This run uses the ASAP7 PDK with modified .lib files. The gates' delay, capacitance and power values were changed, so the results differ from those of the original ASAP7. The other PDK files (.lef, .gds, wire RC) are unchanged.

<file path="src/rtl/if_fetch_queue.sv">
// Instruction-fetch stage: one outstanding imem read at the current PC. Returned
// words are queued with their PC for decode. The PC register write enable is driven from here.
module if_fetch_queue #(
  parameter int ADDR_W = 32,
  parameter int DATA_W = 32,
  parameter int DEPTH  = 2
) (
  input  logic                    clk_i,
  input  logic                    rst_i,
  input  logic                    start_i,
  input  logic                    flush_i,
  input  logic [ADDR_W-1:0]       pc_i,
  output logic                    pc_write_o,
  output logic                    imem_req_o,
  output logic [ADDR_W-1:0]       imem_addr_o,
  input  logic                    imem_ack_i,
  input  logic [DATA_W-1:0]       imem_data_i,
  output logic                    id_valid_o,
  input  logic                    id_ready_i,
  output logic [DATA_W-1:0]       id_instr_o,
  output logic [ADDR_W-1:0]       id_pc_o,
  output logic [ADDR_W-1:0]       id_pc4_o,
  output logic [$clog2(DEPTH):0]  count_o
);

  localparam int PTR_W = $clog2(DEPTH);
  localparam int CNT_W = PTR_W + 1;
  localparam logic [CNT_W-1:0] DEPTH_C = CNT_W'(DEPTH);

  typedef enum logic [1:0] {
    IDLE = 2'd0,
    REQ  = 2'd1,
    DROP = 2'd2
  } state_e;

  state_e             state_q, state_d;
  logic [ADDR_W-1:0]  addr_q, addr_d;
  logic [PTR_W-1:0]   wr_ptr_q, wr_ptr_d;
  logic [PTR_W-1:0]   rd_ptr_q, rd_ptr_d;
  logic [CNT_W-1:0]   count_q, count_d;
  logic               push, pop;

  logic [DATA_W-1:0]  instr_mem_q [DEPTH];
  logic [ADDR_W-1:0]  pc_mem_q    [DEPTH];

  // NOTE: every signal written here gets a default first, so no path can infer a latch.
  always_comb begin
    state_d = state_q;
    addr_d  = addr_q;
    push    = 1'b0;
    unique case (state_q)
      IDLE: begin
        // Issuing only below DEPTH reserves the slot the eventual push will use.
        if (start_i && !flush_i && (count_q < DEPTH_C)) begin
          addr_d  = pc_i;
          state_d = REQ;
        end
      end
      REQ: begin
        if (imem_ack_i) begin
          push    = !flush_i;
          state_d = IDLE;
        end else if (flush_i) begin
          state_d = DROP;
        end
      end
      DROP: begin
        if (imem_ack_i) state_d = IDLE;
      end
      default: state_d = IDLE;
    endcase
  end

  assign id_valid_o = (count_q != '0);
  assign pop        = id_valid_o && id_ready_i && !flush_i;

  always_comb begin
    wr_ptr_d = wr_ptr_q;
    rd_ptr_d = rd_ptr_q;
    count_d  = count_q;
    if (flush_i) begin
      wr_ptr_d = '0;
      rd_ptr_d = '0;
      count_d  = '0;
    end else begin
      if (push) wr_ptr_d = wr_ptr_q + 1'b1;
      if (pop)  rd_ptr_d = rd_ptr_q + 1'b1;
      count_d = count_q + CNT_W'(push) - CNT_W'(pop);
    end
  end

  // NOTE: state registers use non-blocking assignments so every flop samples pre-edge values.
  always_ff @(posedge clk_i or negedge rst_i) begin
    if (!rst_i) begin
      state_q  <= IDLE;
      addr_q   <= '0;
      wr_ptr_q <= '0;
      rd_ptr_q <= '0;
      count_q  <= '0;
    end else begin
      state_q  <= state_d;
      addr_q   <= addr_d;
      wr_ptr_q <= wr_ptr_d;
      rd_ptr_q <= rd_ptr_d;
      count_q  <= count_d;
    end
  end

  // NOTE: storage is not reset; empty entries never reach the outputs because they are gated by id_valid_o.
  always_ff @(posedge clk_i) begin
    if (push) begin
      instr_mem_q[wr_ptr_q] <= imem_data_i;
      pc_mem_q[wr_ptr_q]    <= addr_q;
    end
  end

  assign imem_req_o  = (state_q != IDLE);
  assign imem_addr_o = addr_q;
  assign count_o     = count_q;

  // Held low during reset so a stray flush or ack cannot move the PC register.
  assign pc_write_o = rst_i && (flush_i || ((state_q == REQ) && imem_ack_i));

  assign id_instr_o = id_valid_o ? instr_mem_q[rd_ptr_q] : '0;
  assign id_pc_o    = id_valid_o ? pc_mem_q[rd_ptr_q]    : '0;
  assign id_pc4_o   = id_valid_o ? (pc_mem_q[rd_ptr_q] + ADDR_W'(4)) : '0;

  count_bound_a: assert property (@(posedge clk_i) disable iff (!rst_i) count_q <= DEPTH_C);

endmodule
</file>
<file path="config.mk">
export PLATFORM = asap7
export DESIGN_NAME = if_fetch_queue
export DESIGN_NICKNAME = d
export VERILOG_FILES = /design/src/rtl/if_fetch_queue.sv
export SDC_FILE = /design/constraint.sdc
export NUM_CORES = 1
export LEC_CHECK = 0
export BUFFER_PORTS_ARGS = -buffer_cell BUFx2_ASAP7_75t_R
export CORE_MARGIN = 2.5
export CORE_UTILIZATION = 30
export CORNER = TC
export CTS_CLUSTER_SIZE = 25
export DETAILED_ROUTE_END_ITERATION = 12
export GPL_ROUTABILITY_DRIVEN = 0
export GPL_TIMING_DRIVEN = 0
export PLACE_DENSITY = 0.49
export SYNTH_ARGS = -nofsm -noshare
export SYNTH_HDL_FRONTEND = slang
export SYNTH_SLANG_ARGS = --single-unit
export TC_NLDM_LIB_FILES = /design/modified/asap7sc7p5t_AO_RVT_TT_nldm_211120.lib /design/modified/asap7sc7p5t_INVBUF_RVT_TT_nldm_220122.lib /design/modified/asap7sc7p5t_OA_RVT_TT_nldm_211120.lib /design/modified/asap7sc7p5t_SIMPLE_RVT_TT_nldm_211120.lib /design/modified/asap7sc7p5t_SEQ_RVT_TT_nldm_220123.lib
export TNS_END_PERCENT = 100
</file>
<file path="constraint.sdc">
# times in ps, capacitances in fF
create_clock -name clk_i -period 1190 [get_ports clk_i]
set_input_delay 357 -clock clk_i [delete_from_list [all_inputs] [get_ports clk_i]]
set_output_delay 357 -clock clk_i [all_outputs]
set_load 2 [all_outputs]
</file>
<file path="asap7_excerpts/config.mk">
# From asap7/config.mk (excerpt)
# A value set with ?= is a default, which the design's own settings replace.
export DONT_USE_CELLS          = *x1p*_ASAP7* *xp*_ASAP7*
export DONT_USE_CELLS          += SDF* ICG*
export IO_PLACER_H             ?= M4
export IO_PLACER_V             ?= M5
export MIN_ROUTING_LAYER       ?= M2
export MIN_CLK_ROUTING_LAYER   ?= M4
export MAX_ROUTING_LAYER       ?= M7
</file>
<file path="asap7_excerpts/tech.lef">
# From asap7/lef/asap7_tech_1x_201209.lef (excerpt)
LAYER M2
  TYPE ROUTING ;
  DIRECTION HORIZONTAL ;
  WIDTH 0.018 ;
  PITCH 0.045 0.036 ;
END M2
LAYER M3
  TYPE ROUTING ;
  DIRECTION VERTICAL ;
  PITCH 0.036 ;
  WIDTH 0.018 ;
END M3
LAYER M4
  TYPE ROUTING ;
  DIRECTION HORIZONTAL ;
  PITCH 0.048 ;
  WIDTH 0.024 ;
END M4
LAYER M5
  TYPE ROUTING ;
  DIRECTION VERTICAL ;
  PITCH 0.048 ;
  WIDTH 0.024 ;
END M5
LAYER M6
  TYPE ROUTING ;
  DIRECTION HORIZONTAL ;
  PITCH 0.064 ;
  WIDTH 0.032 ;
END M6
LAYER M7
  TYPE ROUTING ;
  DIRECTION VERTICAL ;
  PITCH 0.064 ;
  WIDTH 0.032 ;
  TYPE ROUTING ;
  DIRECTION VERTICAL ;
END M7
# From asap7/lef/asap7sc7p5t_28_R_1x_220121a.lef (excerpt)
SITE asap7sc7p5t
  CLASS CORE ;
  SIZE 0.054 BY 0.270 ;
END asap7sc7p5t
</file>
<file path="asap7_excerpts/setRC.tcl">
# From asap7/setRC.tcl (excerpt)
# Resistance in kohm and capacitance in fF, per um of wire. Final timing uses extracted values instead.
set_layer_rc -layer M2 -resistance 4.62311E-02 -capacitance 1.84542E-01
set_layer_rc -layer M3 -resistance 3.63251E-02 -capacitance 1.53955E-01
set_layer_rc -layer M4 -resistance 2.03083E-02 -capacitance 1.89434E-01
set_layer_rc -layer M5 -resistance 1.93005E-02 -capacitance 1.71593E-01
set_layer_rc -layer M6 -resistance 1.18619E-02 -capacitance 1.76146E-01
set_layer_rc -layer M7 -resistance 1.25311E-02 -capacitance 1.47030E-01
set_wire_rc -signal -resistance 3.23151E-02 -capacitance 1.73323E-01
set_wire_rc -clock -resistance 5.13971E-02 -capacitance 1.44549E-01
</file>
<file path="asap7_excerpts/modified/cells.lib">
/* Modified .lib (not the original ASAP7 values) */
/* Excerpt of the modified library that the flow read. It holds, for a selection of cell families,
   the type with the most total area after synthesis of run 1. It also covers part of the worst
   setup path after layout of run 1. Some of that path's arcs have their delay table, with only the
   index points near the path's slews and loads. Further tables are examples, with their first few
   index points only. Units and nominal conditions, the same in each file, are given once.
   Everything else is left out. */
/* /design/modified/asap7sc7p5t_AO_RVT_TT_nldm_211120.lib (modified) */
library (asap7sc7p5t_AO_RVT_TT_nldm_211120) {
  delay_model : table_lookup;
  capacitive_load_unit (1,ff);
  leakage_power_unit : "1pW";
  time_unit : "1ps";
  voltage_unit : "1V";
  nom_voltage : 0.7;
  lu_table_template (delay_template_7x7_x1) {
    variable_1 : input_net_transition;
    variable_2 : total_output_net_capacitance;
  }
  power_lut_template (power_template_7x7_x1) {
    variable_1 : input_transition_time;
    variable_2 : total_output_net_capacitance;
  }
  cell (AO21x1_ASAP7_75t_R) {
    area : 0.08748;
    leakage_power () {
      value : 272.999;
    }
    pin (Y) {
      direction : output;
      function : "(A1 * A2) + (B)";
      max_capacitance : 46.08;
      timing () {
        related_pin : "A1";
        timing_sense : positive_unate;
        timing_type : combinational;
        cell_rise (delay_template_7x7_x1) {
          index_1 ("5, 10");
          index_2 ("0.72, 1.44, 2.88");
          values ( \
            "24.4013, 29.1907, 37.8934", \
            "26.0227, 30.8097, 39.5045" \
          );
        }
      }
      internal_power () {
        related_pin : "B";
        when : "(!A1 * !A2)";
        rise_power (power_template_7x7_x1) {
          index_1 ("5, 10");
          index_2 ("0.72, 1.44, 2.88");
          values ( \
            "0.113201, 0.117741, 0.121458", \
            "0.108541, 0.112825, 0.116679" \
          );
        }
      }
    }
    pin (A1) {
      direction : input;
      capacitance : 0.689471;
    }
    pin (A2) {
      direction : input;
      capacitance : 0.706825;
    }
    pin (B) {
      direction : input;
      capacitance : 0.707714;
    }
  }
}
/* /design/modified/asap7sc7p5t_INVBUF_RVT_TT_nldm_220122.lib (modified) */
library (asap7sc7p5t_INVBUF_RVT_TT_nldm_211120) {
  lu_table_template (delay_template_7x7_x1) {
    variable_1 : input_net_transition;
    variable_2 : total_output_net_capacitance;
  }
  cell (BUFx2_ASAP7_75t_R) {
    area : 0.0729;
    leakage_power () {
      value : 249.66;
    }
    pin (Y) {
      direction : output;
      function : "A";
      max_capacitance : 92.16;
      timing () {
        related_pin : "A";
        timing_sense : positive_unate;
        timing_type : combinational;
        cell_rise (delay_template_7x7_x1) {
          index_1 ("10, 20, 40, 80");
          index_2 ("1.44, 2.88, 5.76, 11.52, 23.04");
          values ( \
            "25.756, 30.2237, 38.598, 54.2482, 85.2968", \
            "30.2025, 34.7004, 42.8877, 58.5343, 89.647", \
            "37.5756, 42.2144, 50.4871, 66.2006, 97.2335", \
            "47.5667, 52.3437, 60.6764, 76.4743, 107.58" \
          );
        }
      }
    }
    pin (A) {
      direction : input;
      capacitance : 0.683877;
    }
  }
  cell (BUFx6f_ASAP7_75t_R) {
    area : 0.1458;
    pin (Y) {
      direction : output;
      function : "A";
      max_capacitance : 184.32;
      timing () {
        related_pin : "A";
        timing_sense : positive_unate;
        timing_type : combinational;
        cell_rise (delay_template_7x7_x1) {
          index_1 ("10, 20, 40, 80");
          index_2 ("5.76, 11.52, 23.04");
          values ( \
            "25.6175, 31.4092, 42.2166", \
            "30.0998, 35.8674, 46.6651", \
            "36.9794, 42.8104, 53.6621", \
            "46.3816, 52.314, 63.1798" \
          );
        }
      }
    }
    pin (A) {
      direction : input;
      capacitance : 1.53967;
    }
  }
  cell (INVx1_ASAP7_75t_R) {
    area : 0.04374;
    leakage_power () {
      value : 96.1785;
    }
    pin (Y) {
      direction : output;
      function : "!A";
      max_capacitance : 46.08;
      timing () {
        related_pin : "A";
        timing_sense : negative_unate;
        timing_type : combinational;
        cell_rise (delay_template_7x7_x1) {
          index_1 ("5, 10, 20");
          index_2 ("0.72, 1.44, 2.88");
          values ( \
            "9.73908, 13.8762, 21.9615", \
            "12.2661, 16.3784, 24.4112", \
            "16.3464, 21.5287, 29.8421" \
          );
        }
      }
    }
    pin (A) {
      direction : input;
      capacitance : 0.60133;
    }
  }
}
/* /design/modified/asap7sc7p5t_OA_RVT_TT_nldm_211120.lib (modified) */
library (asap7sc7p5t_OA_RVT_TT_nldm_211120) {
  lu_table_template (delay_template_7x7_x1) {
    variable_1 : input_net_transition;
    variable_2 : total_output_net_capacitance;
  }
  cell (OA211x2_ASAP7_75t_R) {
    area : 0.11664;
    pin (Y) {
      direction : output;
      function : "(A1 * B * C) + (A2 * B * C)";
      max_capacitance : 92.16;
      timing () {
        related_pin : "A1";
        timing_sense : positive_unate;
        timing_type : combinational;
        cell_rise (delay_template_7x7_x1) {
          index_1 ("40, 80");
          index_2 ("1.44, 2.88");
          values ( \
            "31.8967, 35.5509", \
            "39.2768, 42.9979" \
          );
        }
      }
    }
    pin (A1) {
      direction : input;
      capacitance : 0.571068;
    }
    pin (A2) {
      direction : input;
      capacitance : 0.604782;
    }
    pin (B) {
      direction : input;
      capacitance : 0.46076;
    }
    pin (C) {
      direction : input;
      capacitance : 0.473211;
    }
  }
  cell (OA21x2_ASAP7_75t_R) {
    area : 0.10206;
    leakage_power () {
      value : 284.515;
    }
    pin (Y) {
      direction : output;
      function : "(A1 * B) + (A2 * B)";
      max_capacitance : 92.16;
    }
    pin (A1) {
      direction : input;
      capacitance : 0.64898;
    }
    pin (A2) {
      direction : input;
      capacitance : 0.684322;
    }
    pin (B) {
      direction : input;
      capacitance : 0.670005;
    }
  }
}
/* /design/modified/asap7sc7p5t_SIMPLE_RVT_TT_nldm_211120.lib (modified) */
library (asap7sc7p5t_SIMPLE_RVT_TT_nldm_211120) {
  lu_table_template (delay_template_7x7_x1) {
    variable_1 : input_net_transition;
    variable_2 : total_output_net_capacitance;
  }
  power_lut_template (power_template_7x7_x1) {
    variable_1 : input_transition_time;
    variable_2 : total_output_net_capacitance;
  }
  cell (AND2x2_ASAP7_75t_R) {
    area : 0.08748;
    leakage_power () {
      value : 212.696;
    }
    pin (Y) {
      direction : output;
      function : "(A * B)";
      max_capacitance : 92.16;
      timing () {
        related_pin : "A";
        timing_sense : positive_unate;
        timing_type : combinational;
        cell_rise (delay_template_7x7_x1) {
          index_1 ("5, 10, 20");
          index_2 ("1.44, 2.88, 5.76");
          values ( \
            "24.3308, 28.8174, 36.6124", \
            "25.8474, 30.3205, 38.1455", \
            "28.738, 33.2034, 41.0084" \
          );
        }
      }
    }
    pin (A) {
      direction : input;
      capacitance : 0.531659;
    }
    pin (B) {
      direction : input;
      capacitance : 0.578954;
    }
  }
  cell (NAND2x1_ASAP7_75t_R) {
    area : 0.08748;
    leakage_power () {
      value : 124.08;
    }
    pin (Y) {
      direction : output;
      function : "(!A) + (!B)";
      max_capacitance : 46.08;
      timing () {
        related_pin : "A";
        timing_sense : negative_unate;
        timing_type : combinational;
        cell_rise (delay_template_7x7_x1) {
          index_1 ("5, 10");
          index_2 ("0.72, 1.44");
          values ( \
            "17.1222, 22.0131", \
            "19.9526, 25.0041" \
          );
        }
      }
      internal_power () {
        related_pin : "B";
        rise_power (power_template_7x7_x1) {
          index_1 ("5, 10");
          index_2 ("0.72, 1.44");
          values ( \
            "0.182261, 0.189512", \
            "0.175091, 0.180771" \
          );
        }
      }
    }
    pin (A) {
      direction : input;
      capacitance : 0.970379;
    }
    pin (B) {
      direction : input;
      capacitance : 0.970524;
    }
  }
  cell (NOR2x1_ASAP7_75t_R) {
    area : 0.08748;
    leakage_power () {
      value : 224.031;
    }
    pin (Y) {
      direction : output;
      function : "(!A * !B)";
      max_capacitance : 46.08;
      timing () {
        related_pin : "A";
        timing_sense : negative_unate;
        timing_type : combinational;
        cell_rise (delay_template_7x7_x1) {
          index_1 ("5, 10");
          index_2 ("0.72, 1.44");
          values ( \
            "15.7635, 20.5287", \
            "18.3173, 23.1201" \
          );
        }
      }
    }
    pin (A) {
      direction : input;
      capacitance : 0.991346;
    }
    pin (B) {
      direction : input;
      capacitance : 1.00701;
    }
  }
  cell (OR3x1_ASAP7_75t_R) {
    area : 0.08748;
    leakage_power () {
      value : 238.075;
    }
    pin (Y) {
      direction : output;
      function : "(A) + (B) + (C)";
      max_capacitance : 46.08;
      timing () {
        related_pin : "A";
        timing_sense : positive_unate;
        timing_type : combinational;
        cell_rise (delay_template_7x7_x1) {
          index_1 ("5, 10, 20");
          index_2 ("0.72, 1.44");
          values ( \
            "20.8884, 25.693", \
            "23.5192, 28.3148", \
            "28.033, 32.8402" \
          );
        }
      }
    }
    pin (A) {
      direction : input;
      capacitance : 0.579679;
    }
    pin (B) {
      direction : input;
      capacitance : 0.542001;
    }
    pin (C) {
      direction : input;
      capacitance : 0.542281;
    }
  }
  cell (TIEHIx1_ASAP7_75t_R) {
    area : 0.04374;
    leakage_power () {
      value : 1.92903;
    }
    pin (H) {
      direction : output;
      function : "1";
    }
  }
  cell (XOR2x2_ASAP7_75t_R) {
    area : 0.16038;
    leakage_power () {
      value : 655.668;
    }
    pin (Y) {
      direction : output;
      function : "(A * !B) + (!A * B)";
      max_capacitance : 92.16;
      timing () {
        related_pin : "A";
        timing_sense : positive_unate;
        timing_type : combinational;
        when : "!B";
        cell_rise (delay_template_7x7_x1) {
          index_1 ("5, 10, 20");
          index_2 ("1.44, 2.88");
          values ( \
            "19.7097, 23.0524", \
            "20.7419, 24.0823", \
            "22.6557, 25.9805" \
          );
        }
      }
    }
    pin (A) {
      direction : input;
      capacitance : 1.00371;
    }
    pin (B) {
      direction : input;
      capacitance : 1.05951;
    }
  }
}
/* /design/modified/asap7sc7p5t_SEQ_RVT_TT_nldm_220123.lib (modified) */
library (asap7sc7p5t_SEQ_RVT_TT_nldm_220123) {
  lu_table_template (delay_template_7x7) {
    variable_1 : input_net_transition;
    variable_2 : total_output_net_capacitance;
  }
  power_lut_template (passive_power_template_7x1) {
    variable_1 : input_transition_time;
  }
  cell (DFFASRHQNx1_ASAP7_75t_R) {
    area : 0.37908;
    pin (QN) {
      direction : output;
      function : "IQN";
      max_capacitance : 46.08;
      timing () {
        related_pin : "CLK";
        timing_sense : non_unate;
        timing_type : rising_edge;
        cell_rise (delay_template_7x7) {
          index_1 ("20, 40");
          index_2 ("1.44, 2.88, 5.76, 11.52");
          values ( \
            "66.4938, 75.7014, 90.9328, 117.176", \
            "72.502, 81.7214, 96.9571, 123.174" \
          );
        }
      }
    }
    pin (CLK) {
      direction : input;
      capacitance : 0.472157;
    }
    pin (D) {
      direction : input;
      capacitance : 0.572913;
    }
    pin (RESETN) {
      direction : input;
      capacitance : 0.754586;
    }
    pin (SETN) {
      direction : input;
      capacitance : 1.10104;
    }
    ff (IQN,IQNN) {
      clear : "!SETN";
      clocked_on : "CLK";
      next_state : "!D";
      preset : "!RESETN";
    }
  }
  cell (DFFHQNx1_ASAP7_75t_R) {
    area : 0.2916;
    leakage_power () {
      value : 388.256;
    }
    pin (QN) {
      direction : output;
      function : "IQN";
      max_capacitance : 46.08;
    }
    pin (CLK) {
      direction : input;
      capacitance : 0.484231;
      internal_power () {
        when : "(!D * !QN)";
        fall_power (passive_power_template_7x1) {
          index_1 ("5, 10");
          values ( \
            "0.786157, 0.781455" \
          );
        }
      }
    }
    pin (D) {
      direction : input;
      capacitance : 0.569998;
    }
    ff (IQN,IQNN) {
      clocked_on : "CLK";
      next_state : "!D";
    }
  }
}
</file>
Results with the modified .lib:
---- The excerpt's cells in the synthesized netlist of run 1 ----
instances and area
  cell                           number  area (um^2)
  DFFHQNx1                       128     37.325
  DFFASRHQNx1                    38      14.405
  AO21x1                         129     11.285
  NAND2x1                        101     8.835
  NOR2x1                         101     8.835
  OA21x2                         82      8.369
  AND2x2                         88      7.698
  BUFx2                          61      4.447
  OA211x2                        36      4.199
  INVx1                          80      3.499
  XOR2x2                         16      2.566
  OR3x1                          29      2.537
  BUFx6f                         2       0.292
  TIEHIx1                        1       0.044
  types not in the excerpt (18)  75      8.602
  total                          967     122.939

---- Worst setup path after layout of run 1, arc by arc ----
Loads are pin plus wire capacitance. Wire resistance can move a delay away from a plain table lookup.
launch
  kind .................................... register to output
  clock arrival at the launching flip-flop .. 140.0 ps
arcs
  cell         arc        edge in and out  input wire delay (ps)  input slew (ps)  load (fF)  arc delay (ps)  output arrival (ps)
  DFFASRHQNx1  CLK -> QN  rise -> rise     0.0                    26.8             2.97       78.0            218.0
  BUFx6f       A -> Y     rise -> rise     0.5                    43.8             9.65       41.3            259.9
  BUFx6f       A -> Y     rise -> rise     0.7                    27.3             7.91       34.2            294.7
  BUFx2        A -> Y     rise -> rise     0.7                    23.2             10.66      56.1            351.6
  BUFx2        A -> Y     rise -> rise     1.2                    72.7             10.17      69.8            422.5
  BUFx2        A -> Y     rise -> rise     1.8                    70.5             11.65      73.3            497.6
  BUFx2        A -> Y     rise -> rise     2.2                    79.2             11.04      73.6            573.4
  BUFx2        A -> Y     rise -> rise     0.4                    75.9             8.17       65.5            639.3
  OA211x2      A1 -> Y    rise -> rise     2.5                    58.2             2.39       37.5            679.3
  BUFx2        A -> Y     rise -> rise     0.4                    17.2             0.79       26.9            706.6
  BUFx2        A -> Y     rise -> rise     0.1                    10.8             2.28       28.6            735.3
at the end point
  arrival ................................. 735.6 ps
  required time ........................... 833.0 ps
  setup slack ............................. 97.4 ps

Results with the modified .lib:
==> flow_summary.yaml, run 1 <==
pwr:
  fin_total_pwr_w: 0.000755
  power_frac_seq_pct: 47.8
  power_density_nw_per_um2: 5070
  p_switching_w: 0.000218
  leakagePower_nw: 240
  switching_share_pct: 28.9
  combinationalPowerShare_pct: 31.4
  pwr-share-clk_pct: 20.8
  ir_worst_vdd_uv: 1230
  intPower_w: 0.000537
layout:
  fin_nets: 1295
  drive_above_1_share_pct: 44.8
  n_antenna_cell: 0
  area_growth_pct: 21.1
setup_path:
  r2r_start: "state_q[1]"
  ff2ff_setup_slack_ps: 677
  crit_required_ps: 833
  startpoint: "rd_ptr_q"
  critPathTopFamily: "buffers and inverters"
  crit_chain: "BUFx6f -> BUFx6f -> BUFx2 -> BUFx2 -> BUFx2 -> BUFx2 -> BUFx2 -> OA211x2 -> BUFx2 -> BUFx2"
  crit_arrival_ps: 736
  crit_fanout: 10
  cp_slowest_cell: "DFFASRHQNx1"
  crit_type: "flop to primary output"
  cp-end-kind: "primary output"
  cpPeakStageDelay_ps: 78
  startpoint_type: "flop"
  cp_num_buf_inv: 9
  timing.critical_path.mode_cell: "BUFx2"
logic_synthesis:
  ys_types: 32
  dominantRegCellSynth: "DFFHQNx1"
  seq_area_frac_synth_pct: 42.1
  yosys.area.top_type: "DFFHQNx1"
  postSynth.asyncResetShare_pct: 22.9
  synth_seq_cells: 166
  syn_inst: 967
  synth_area_um2: 123
  synth.avg_cell_area_um2: 0.127
  synth_top_area_share_pct: 30.4
  synth_area_leaders: "DFFHQNx1, DFFASRHQNx1, AO21x1"
  ys_warn_count: 1
sta:
  worstMarginPinSlew_ps: 256
  slew_viol_final: 0
  slew_headroom_pct: 20.0
  final_hold_viol_count: 0
  rsz0062_at_grt: "no"
  period_share_pct: 91.8
  finalClockSkew_ps: 8.67
  fmax_mhz: 915
  min_period_ps: 1093
  fin_tns_setup_ps: 0
  final-setup-viol-count: 0
placed_design:
  dp_hpwl_um: 2940
  portBuffers: 202
drt:
  dr.pass1.iters: 4
  via_per_inst: 6.74
  first_iter_violations: 150
  post_drt_wl_per_cell_um: 2.73
  wirelength_um: 3780
  drc: 0
  postRouteAntennaNets: 0
  via_count: 9336
clock_network:
  h-tree-depth: 4
  cts_tree: "built"
  ctsResizeCount: 0
  clkLatencyLatePin_ps: 140
  cts_hold_buffers: 0
  cts-root-buf: "BUFx4"
  clock-sinks: 166
  cts_made_buffers: 17
  postCtsSetupBuffers: 0
  clk_path_buf_depth: 2
  path_clk_slew_ps: 27
min_path:
  hold_path.class: "flop to flop"
  hold_start: "pc_mem_q[1][0]"
die:
  rows: 74
  core_area_um2: 404
  ios: 203
  die_x_um: 25.2
  die_h_um: 25.2
  start_util_pct: 30.5
  dieArea_um2: 637
run:
  cap_viol_max_count: 0
global_routing:
  grt_pass1_wl_um: 5430
  gr-total-overflow: 0
  grt_pass1_vias: 8613
  grt_max_degree: 40
  grt_use_total_pct: 7.08
status:
  status: "finished, final reports clean"
## synth_stat cells (all sizes together), types with 2 or more instances
library cell,number
AO21,130
INV,80
AND2,88
OA31,2
OAI21,3
OR2,19
AND4,2
XOR2,16
DFFHQN,128
XNOR2,8
OR4,19
NOR2,101
OA21,82
NAND2,101
AOI21,3
BUF,65
NOR3,3
OR5,3
AND3,6
OA211,36
DFFASRHQN,38
OR3,29
## path summary, 6_finish.rpt
kind,end,cells after the start
hold reg to reg,pc_mem_q[1][0],2
min in group asynchronous,imem_addr_o[18],1
setup / recovery,id_pc_o[0],10
setup reg to reg,instr_mem_q[0][2],7
hold / removal,pc_mem_q[1][0],2
max in group asynchronous,imem_addr_o[5],1
## logic make-up after synthesis
logic type | count (synthesis) | share of synthesized area (%)
compound gates | 260 | 21.0
xor+xnor | 24 | 3.13
buf+inv | 145 | 6.87
flops | 166 | 42.1
other cells | 1 | 0.0356
simple gates | 371 | 26.9
## registers in the layout, summed over array words and instances, names as in the netlist
signal,cells
wr_ptr_q,1
state_q,2
instr_mem_q,64
pc_mem_q,64
rd_ptr_q,1
imem_addr_o,32
count_o,2
## power by group through the flow
stage / logic, W / registers, W / clock network, W
final: 0.000237 / 0.000361 / 0.000157
after global routing: 0.000250 / 0.000365 / 0.000165
after CTS: 0.000239 / 0.000361 / 0.000160
after detailed placement: 0.000238 / 0.000371 / 0
after global placement: 0.000237 / 0.000371 / 0
after floorplan: 0.000197 / 0.000366 / 0
## metal layers
layer | vias to the layer above | wire length (um) | track usage (%)
M2 | 5103 | 1570 | 15.3
M1 | 3637 | - | -
M7 | - | 0 | 0
M5 | 0 | 212 | 2.84
M4 | 150 | 347 | 3.76
M6 | 0 | 0 | 0
M3 | 446 | 1650 | 13.0
## final cells by class
type                            instances  area, um2
Sequential cell                       166       51.7
Timing Repair Buffer                  202       14.7
Tie cell                               38       1.66
Fill cell                            2189        255
Buffer                                 65       4.94
Clock buffer                           21       3.98
Inverter                               80       3.50
Clock inverter                         11       1.28
Tap cell                              148       4.32
Multi-Input combinational cell        655       62.7
## worst min-delay path: stages, from the launching register on
cell	delay (ps)
DFFHQNx1	55
INVx1	16
OA21x2	22
## per-stage QoR
stage          utilization [%]  cell area [um2]  worst slack (ps)  hold WS (ps)  cells
6_report                  36.9              149              97.4          73.3   1386
5_1_grt                   36.9              149              67.1          77.5   1386
4_1_cts                   36.9              149              88.2          73.5   1386
3_5_place_dp              35.6              144               246          73.7   1354
3_3_place_gp              35.6              144               247          73.9   1354
2_1_floorplan                -              125               355          71.7   1004
## cell usage in the layout (no fill, tap or decap), types with 18 or more instances in the layout
master and n:
OR2x2 19, OA21x2 82, OA211x2 36, OR3x1 29, TIEHIx1 38, BUFx2 263, NOR2x1 101, OR4x1 18
AND2x2 88, AO21x1 129, INVx1 80, DFFHQNx1 128, NAND2x1 101, DFFASRHQNx1 38
Power figures use the tool's default switching activity.
==> inputs of run 2 (changes only) <==
Settings changed: CORE_UTILIZATION 30 to 44, PLACE_DENSITY 0.49 to 0.66.
Results with the modified .lib:
==> run 2 against run 1 <==
Net effect: critical path depth unchanged; non-clock buffer count is the same; utilization increased by 18 points; clock-buffer cell count is 4 lower; register-to-register slack got worse by 7 ps; sequential power hardly changed; worst hold slack lost 0.062 ps; critical path type unchanged; largest cell class unchanged.
==> flow_summary.yaml, run 2 (synthesized netlist as in run 1, its figures left out) <==
die:
  die_h_um: 21.7
  rows: 61
  dieArea_um2: 472
  start_util_pct: 44.9
  core_area_um2: 274
  die_x_um: 21.7
  ios: 203
clock_network:
  cts-root-buf: "BUFx4"
  cts_made_buffers: 17
  postCtsSetupBuffers: 0
  h-tree-depth: 4
  ctsResizeCount: 0
  clock-sinks: 166
  clkLatencyLatePin_ps: 134
  cts_hold_buffers: 0
  clk_path_buf_depth: 2
  path_clk_slew_ps: 28
  cts_tree: "built"
pwr:
  leakagePower_nw: 241
  p_switching_w: 0.000229
  intPower_w: 0.000532
  pwr-share-clk_pct: 21.5
  power_density_nw_per_um2: 5070
  ir_worst_vdd_uv: 2670
  switching_share_pct: 30.1
  power_frac_seq_pct: 47.4
  combinationalPowerShare_pct: 31.1
layout:
  final_area_um2: 150
  mostFrequentLayoutCell: "BUFx2"
  area_growth_pct: 22.2
  drive_above_1_share_pct: 44.8
  fin_nets: 1295
  final_cell_mix: "BUFx2, AO21x1, DFFHQNx1"
  n_antenna_cell: 0
placed_design:
  portBuffers: 202
  postPlaceCellArea_um2: 143
  dp_hpwl_um: 2680
setup_path:
  ff2ff_setup_slack_ps: 671
  startpoint_type: "flop"
  cp_slowest_cell: "DFFASRHQNx1"
  crit_type: "flop to primary output"
  crit_fanout: 10
  crit_arrival_ps: 733
  r2r_cells: 8
  timing.critical_path.mode_cell: "BUFx2"
  cp-end-kind: "primary output"
  cpPeakStageDelay_ps: 79
  critPathTopFamily: "buffers and inverters"
  r2r_start: "state_q[1]"
  crit_chain: "BUFx6f -> BUFx6f -> BUFx2 -> BUFx2 -> BUFx2 -> BUFx2 -> BUFx2 -> OA211x2 -> BUFx2 -> BUFx2"
  crit_required_ps: 833
  r2r_end: "pc_mem_q[0][28]"
  cp_num_buf_inv: 9
min_path:
  holdPathEnd: "pc_mem_q[1][1]"
  hold_start: "pc_mem_q[1][1]"
  holdPathStages: 2
  hold_path.class: "flop to flop"
global_routing:
  grt_max_degree: 40
  gr-total-overflow: 0
  grt_pass1_wl_um: 5120
  grt_use_total_pct: 8.66
  grt_pass1_vias: 8606
sta:
  period_share_pct: 91.6
  fin_tns_setup_ps: 0
  worstMarginPinSlew_ps: 262
  min_period_ps: 1090
  fmax_mhz: 917
  final_hold_viol_count: 0
  finalClockSkew_ps: 9.37
  slew_headroom_pct: 18.1
  rsz0062_at_grt: "no"
  slew_viol_final: 0
  final-setup-viol-count: 0
drt:
  drc: 0
  first_iter_violations: 187
  via_count: 9472
  postRouteAntennaNets: 0
  via_per_inst: 6.96
  post_drt_wl_per_cell_um: 2.56
  dr.pass1.iters: 4
  wirelength_um: 3480
status:
  status: "finished, final reports clean"
run:
  cap_viol_max_count: 0
[run 2: area by class of cell]
| cell class | instances | area, um2 |
|---|---|---|
| clock buffers | 17 | 3.37 |
| well taps | 122 | 3.56 |
| clock inverters | 15 | 4.04 |
| tie cells | 38 | 1.66 |
| flip-flops and latches | 166 | 51.7 |
| fillers | 1533 | 124 |
| repair buffers | 202 | 14.7 |
| multi-input cells | 655 | 62.7 |
| inverters | 80 | 3.50 |
| plain buffers | 65 | 4.94 |
[run 2: worst min-delay path: stages, from the launching register on]
cell      delay, ps
DFFHQNx1         55
INVx1            15
OA21x2           22
[run 2: layer usage]
metal / part of all wire [%] / wire length, um / vias to the layer above / GRT usage, %
M7: 0 / 0 / - / 0
M6: 0 / 0 / 0 / 0
M5: 4.2 / 147 / 0 / 2.46
M4: 13 / 444 / 131 / 4.41
M3: 43 / 1500 / 586 / 15.9
M2: 40 / 1380 / 5118 / 19.7
M1: - / - / 3637 / -
[run 2: power by group through the flow]
| stage | Combinational, W | Clock [W] | Sequential, W |
|---|---|---|---|
| 2_1_floorplan | 0.000197 | 0 | 0.000366 |
| 5_1_grt | 0.000248 | 0.000170 | 0.000365 |
| 3_5_place_dp | 0.000236 | 0 | 0.000370 |
| 4_1_cts | 0.000237 | 0.000165 | 0.000361 |
| 6_report | 0.000237 | 0.000164 | 0.000361 |
| 3_3_place_gp | 0.000235 | 0 | 0.000370 |
[run 2: metrics by stage]
step           utilization, %  power [W]  setup WS [ps]  cells  hold slack (ps)
6_report                 54.8   0.000761           99.9   1360             73.2
5_1_grt                  54.8   0.000783           74.7   1360             77.1
2_1_floorplan               -   0.000563            355   1004             71.7
4_1_cts                  54.8   0.000764            101   1360             73.6
3_5_place_dp             52.1   0.000607            248   1328             73.7
3_3_place_gp             52.1   0.000605            247   1328             73.7
[run 2: worst max-delay path by stage]
stage               slack (ps)  startpoint  cells past startpoint            to
floorplan                  355    rd_ptr_q                      9  id_pc4_o[29]
global placement           247    rd_ptr_q                     10    id_pc_o[1]
detailed placement         248    rd_ptr_q                     10    id_pc_o[0]
global route                75    rd_ptr_q                     10    id_pc_o[1]
CTS                        101    rd_ptr_q                     10    id_pc_o[0]
finish                     100    rd_ptr_q                     10    id_pc_o[1]
==> inputs of run 3 (changes only) <==
Settings changed: CORE_UTILIZATION 44 to 50, PLACE_DENSITY 0.66 to 0.73.
Results with the modified .lib:
==> run 3 against run 2 <==
Net effect: critical path depth unchanged; design area shrank 0.48%; critical path type unchanged; largest power group unchanged; total power down 0.68%.
==> flow_summary.yaml, run 3 (synthesized netlist as in run 1, its figures left out) <==
global_routing:
  grt_pass1_vias: 8628
  gr-total-overflow: 0
  grt_use_total_pct: 9.15
  grt_max_degree: 40
  grt_pass1_wl_um: 4940
pwr:
  fin_total_pwr_w: 0.000756
  ir_worst_vdd_uv: 1860
  power_frac_seq_pct: 47.9
  p_switching_w: 0.000226
  leakagePower_nw: 241
  power_density_nw_per_um2: 5060
  switching_share_pct: 29.8
  intPower_w: 0.000530
  combinationalPowerShare_pct: 31.3
  pwr-share-clk_pct: 20.9
layout:
  layoutNonFillerInstCount: 1352
  area_growth_pct: 21.6
  drive_above_1_share_pct: 44.8
  final_area_um2: 150
  n_antenna_cell: 0
  final_cell_mix: "BUFx2, AO21x1, DFFHQNx1"
  mostFrequentLayoutCell: "BUFx2"
  fin_nets: 1295
  fillers: 1422
clock_network:
  cts_made_buffers: 17
  postCtsSetupBuffers: 0
  clk_path_buf_depth: 2
  cts_hold_buffers: 0
  clock-sinks: 166
  path_clk_slew_ps: 27
  ctsResizeCount: 0
  cts_tree: "built"
  clkLatencyLatePin_ps: 134
  h-tree-depth: 4
  cts-root-buf: "BUFx4"
sta:
  finalClockSkew_ps: 9.16
  fmax_mhz: 925
  period_share_pct: 90.9
  final_hold_viol_count: 0
  slew_headroom_pct: 22.2
  slew_viol_final: 0
  worstMarginPinSlew_ps: 249
  rsz0062_at_grt: "no"
  min_period_ps: 1082
  fin_ws_ps: 108
  final-setup-viol-count: 0
  fin_tns_setup_ps: 0
status:
  status: "finished, final reports clean"
drt:
  wl_m3_um: 1460
  via_per_inst: 7.00
  post_drt_wl_per_cell_um: 2.47
  wirelength_um: 3340
  via_count: 9462
  m4RoutedLength_um: 457
  first_iter_violations: 190
  drc: 0
  wl_m2_um: 1280
  postRouteAntennaNets: 0
  dr.pass1.iters: 4
setup_path:
  crit_type: "flop to primary output"
  startpoint_type: "flop"
  cp_num_buf_inv: 9
  crit_chain: "BUFx6f -> BUFx6f -> BUFx2 -> BUFx2 -> BUFx2 -> BUFx2 -> BUFx2 -> OA211x2 -> BUFx2 -> BUFx2"
  crit_required_ps: 833
  cpPeakStageDelay_ps: 78
  crit_fanout: 10
  critPathTopFamily: "buffers and inverters"
  crit_arrival_ps: 725
  timing.critical_path.mode_cell: "BUFx2"
  ff2ff_setup_slack_ps: 678
  cp-end-kind: "primary output"
  cp_slowest_cell: "DFFASRHQNx1"
die:
  die_x_um: 20.7
  ios: 203
  core_area_um2: 240
  die_h_um: 20.7
  dieArea_um2: 428
  rows: 57
  start_util_pct: 51.2
placed_design:
  pre_cts_slack_ps: 257
  portBuffers: 202
  dp_hpwl_um: 2570
  dp_cells: 1320
  postPlaceCellArea_um2: 143
run:
  cap_viol_max_count: 0
min_path:
  hold_path.class: "flop to flop"
[run 3: changes by cell type in the layout (fill, tap and decap cells not counted), sizes merged]
cell,delta
INV,+1
CKINVDC,-1
[run 3: tightest hold or removal path, stage by stage, from the launching register on]
cell	delay, ps
DFFHQNx1	55
INVx1	15
OA21x2	22
[run 3: power by group through the flow]
stage	Clock, W	Combinational, W	Sequential (W)
after floorplan	0	0.000197	0.000366
after global placement	0	0.000234	0.000370
after detailed placement	0	0.000235	0.000371
after CTS	0.000158	0.000237	0.000362
after global routing	0.000164	0.000247	0.000365
final	0.000158	0.000236	0.000362
[run 3: area by class of cell]
| type | instances | area, um2 | area share (%) |
|---|---|---|---|
| Inverter | 80 | 3.50 | 2.34 |
| Clock buffer | 17 | 3.37 | 2.25 |
| Tap cell | 114 | 3.32 | 2.22 |
| Buffer | 65 | 4.94 | 3.31 |
| Sequential cell | 166 | 51.7 | 34.6 |
| Timing Repair Buffer | 202 | 14.7 | 9.85 |
| Tie cell | 38 | 1.66 | 1.11 |
| Multi-Input combinational cell | 655 | 62.7 | 41.9 |
| Clock inverter | 15 | 3.56 | 2.38 |
[run 3: through the flow]
stage	util, %	hold WS, ps
detailed placement	59.4	73.6
global placement	59.4	73.4
global route	62.3	76.1
finish	62.3	73.0
floorplan	-	71.7
CTS	62.3	73.4
[run 3: path summary, 6_finish.rpt]
kind	depth (start not counted)	to	from
setup reg to reg	7	instr_mem_q[0][29]	state_q[1]
hold / removal	2	pc_mem_q[1][0]	pc_mem_q[1][0]
max in group asynchronous	1	imem_addr_o[6]	rst_i
hold reg to reg	2	pc_mem_q[1][0]	pc_mem_q[1][0]
setup / recovery	10	id_pc_o[0]	rd_ptr_q
min in group asynchronous	1	imem_addr_o[20]	rst_i
[run 3: per-layer routing]
layer  up-vias  share of wire, %  GRT usage, %
M7           -                 0             0
M6           0                 0             0
M4         138                14          5.07
M3         655                44          16.7
M5           2               4.5          2.75
M2        5030                38          20.5
M1        3637                 -             -
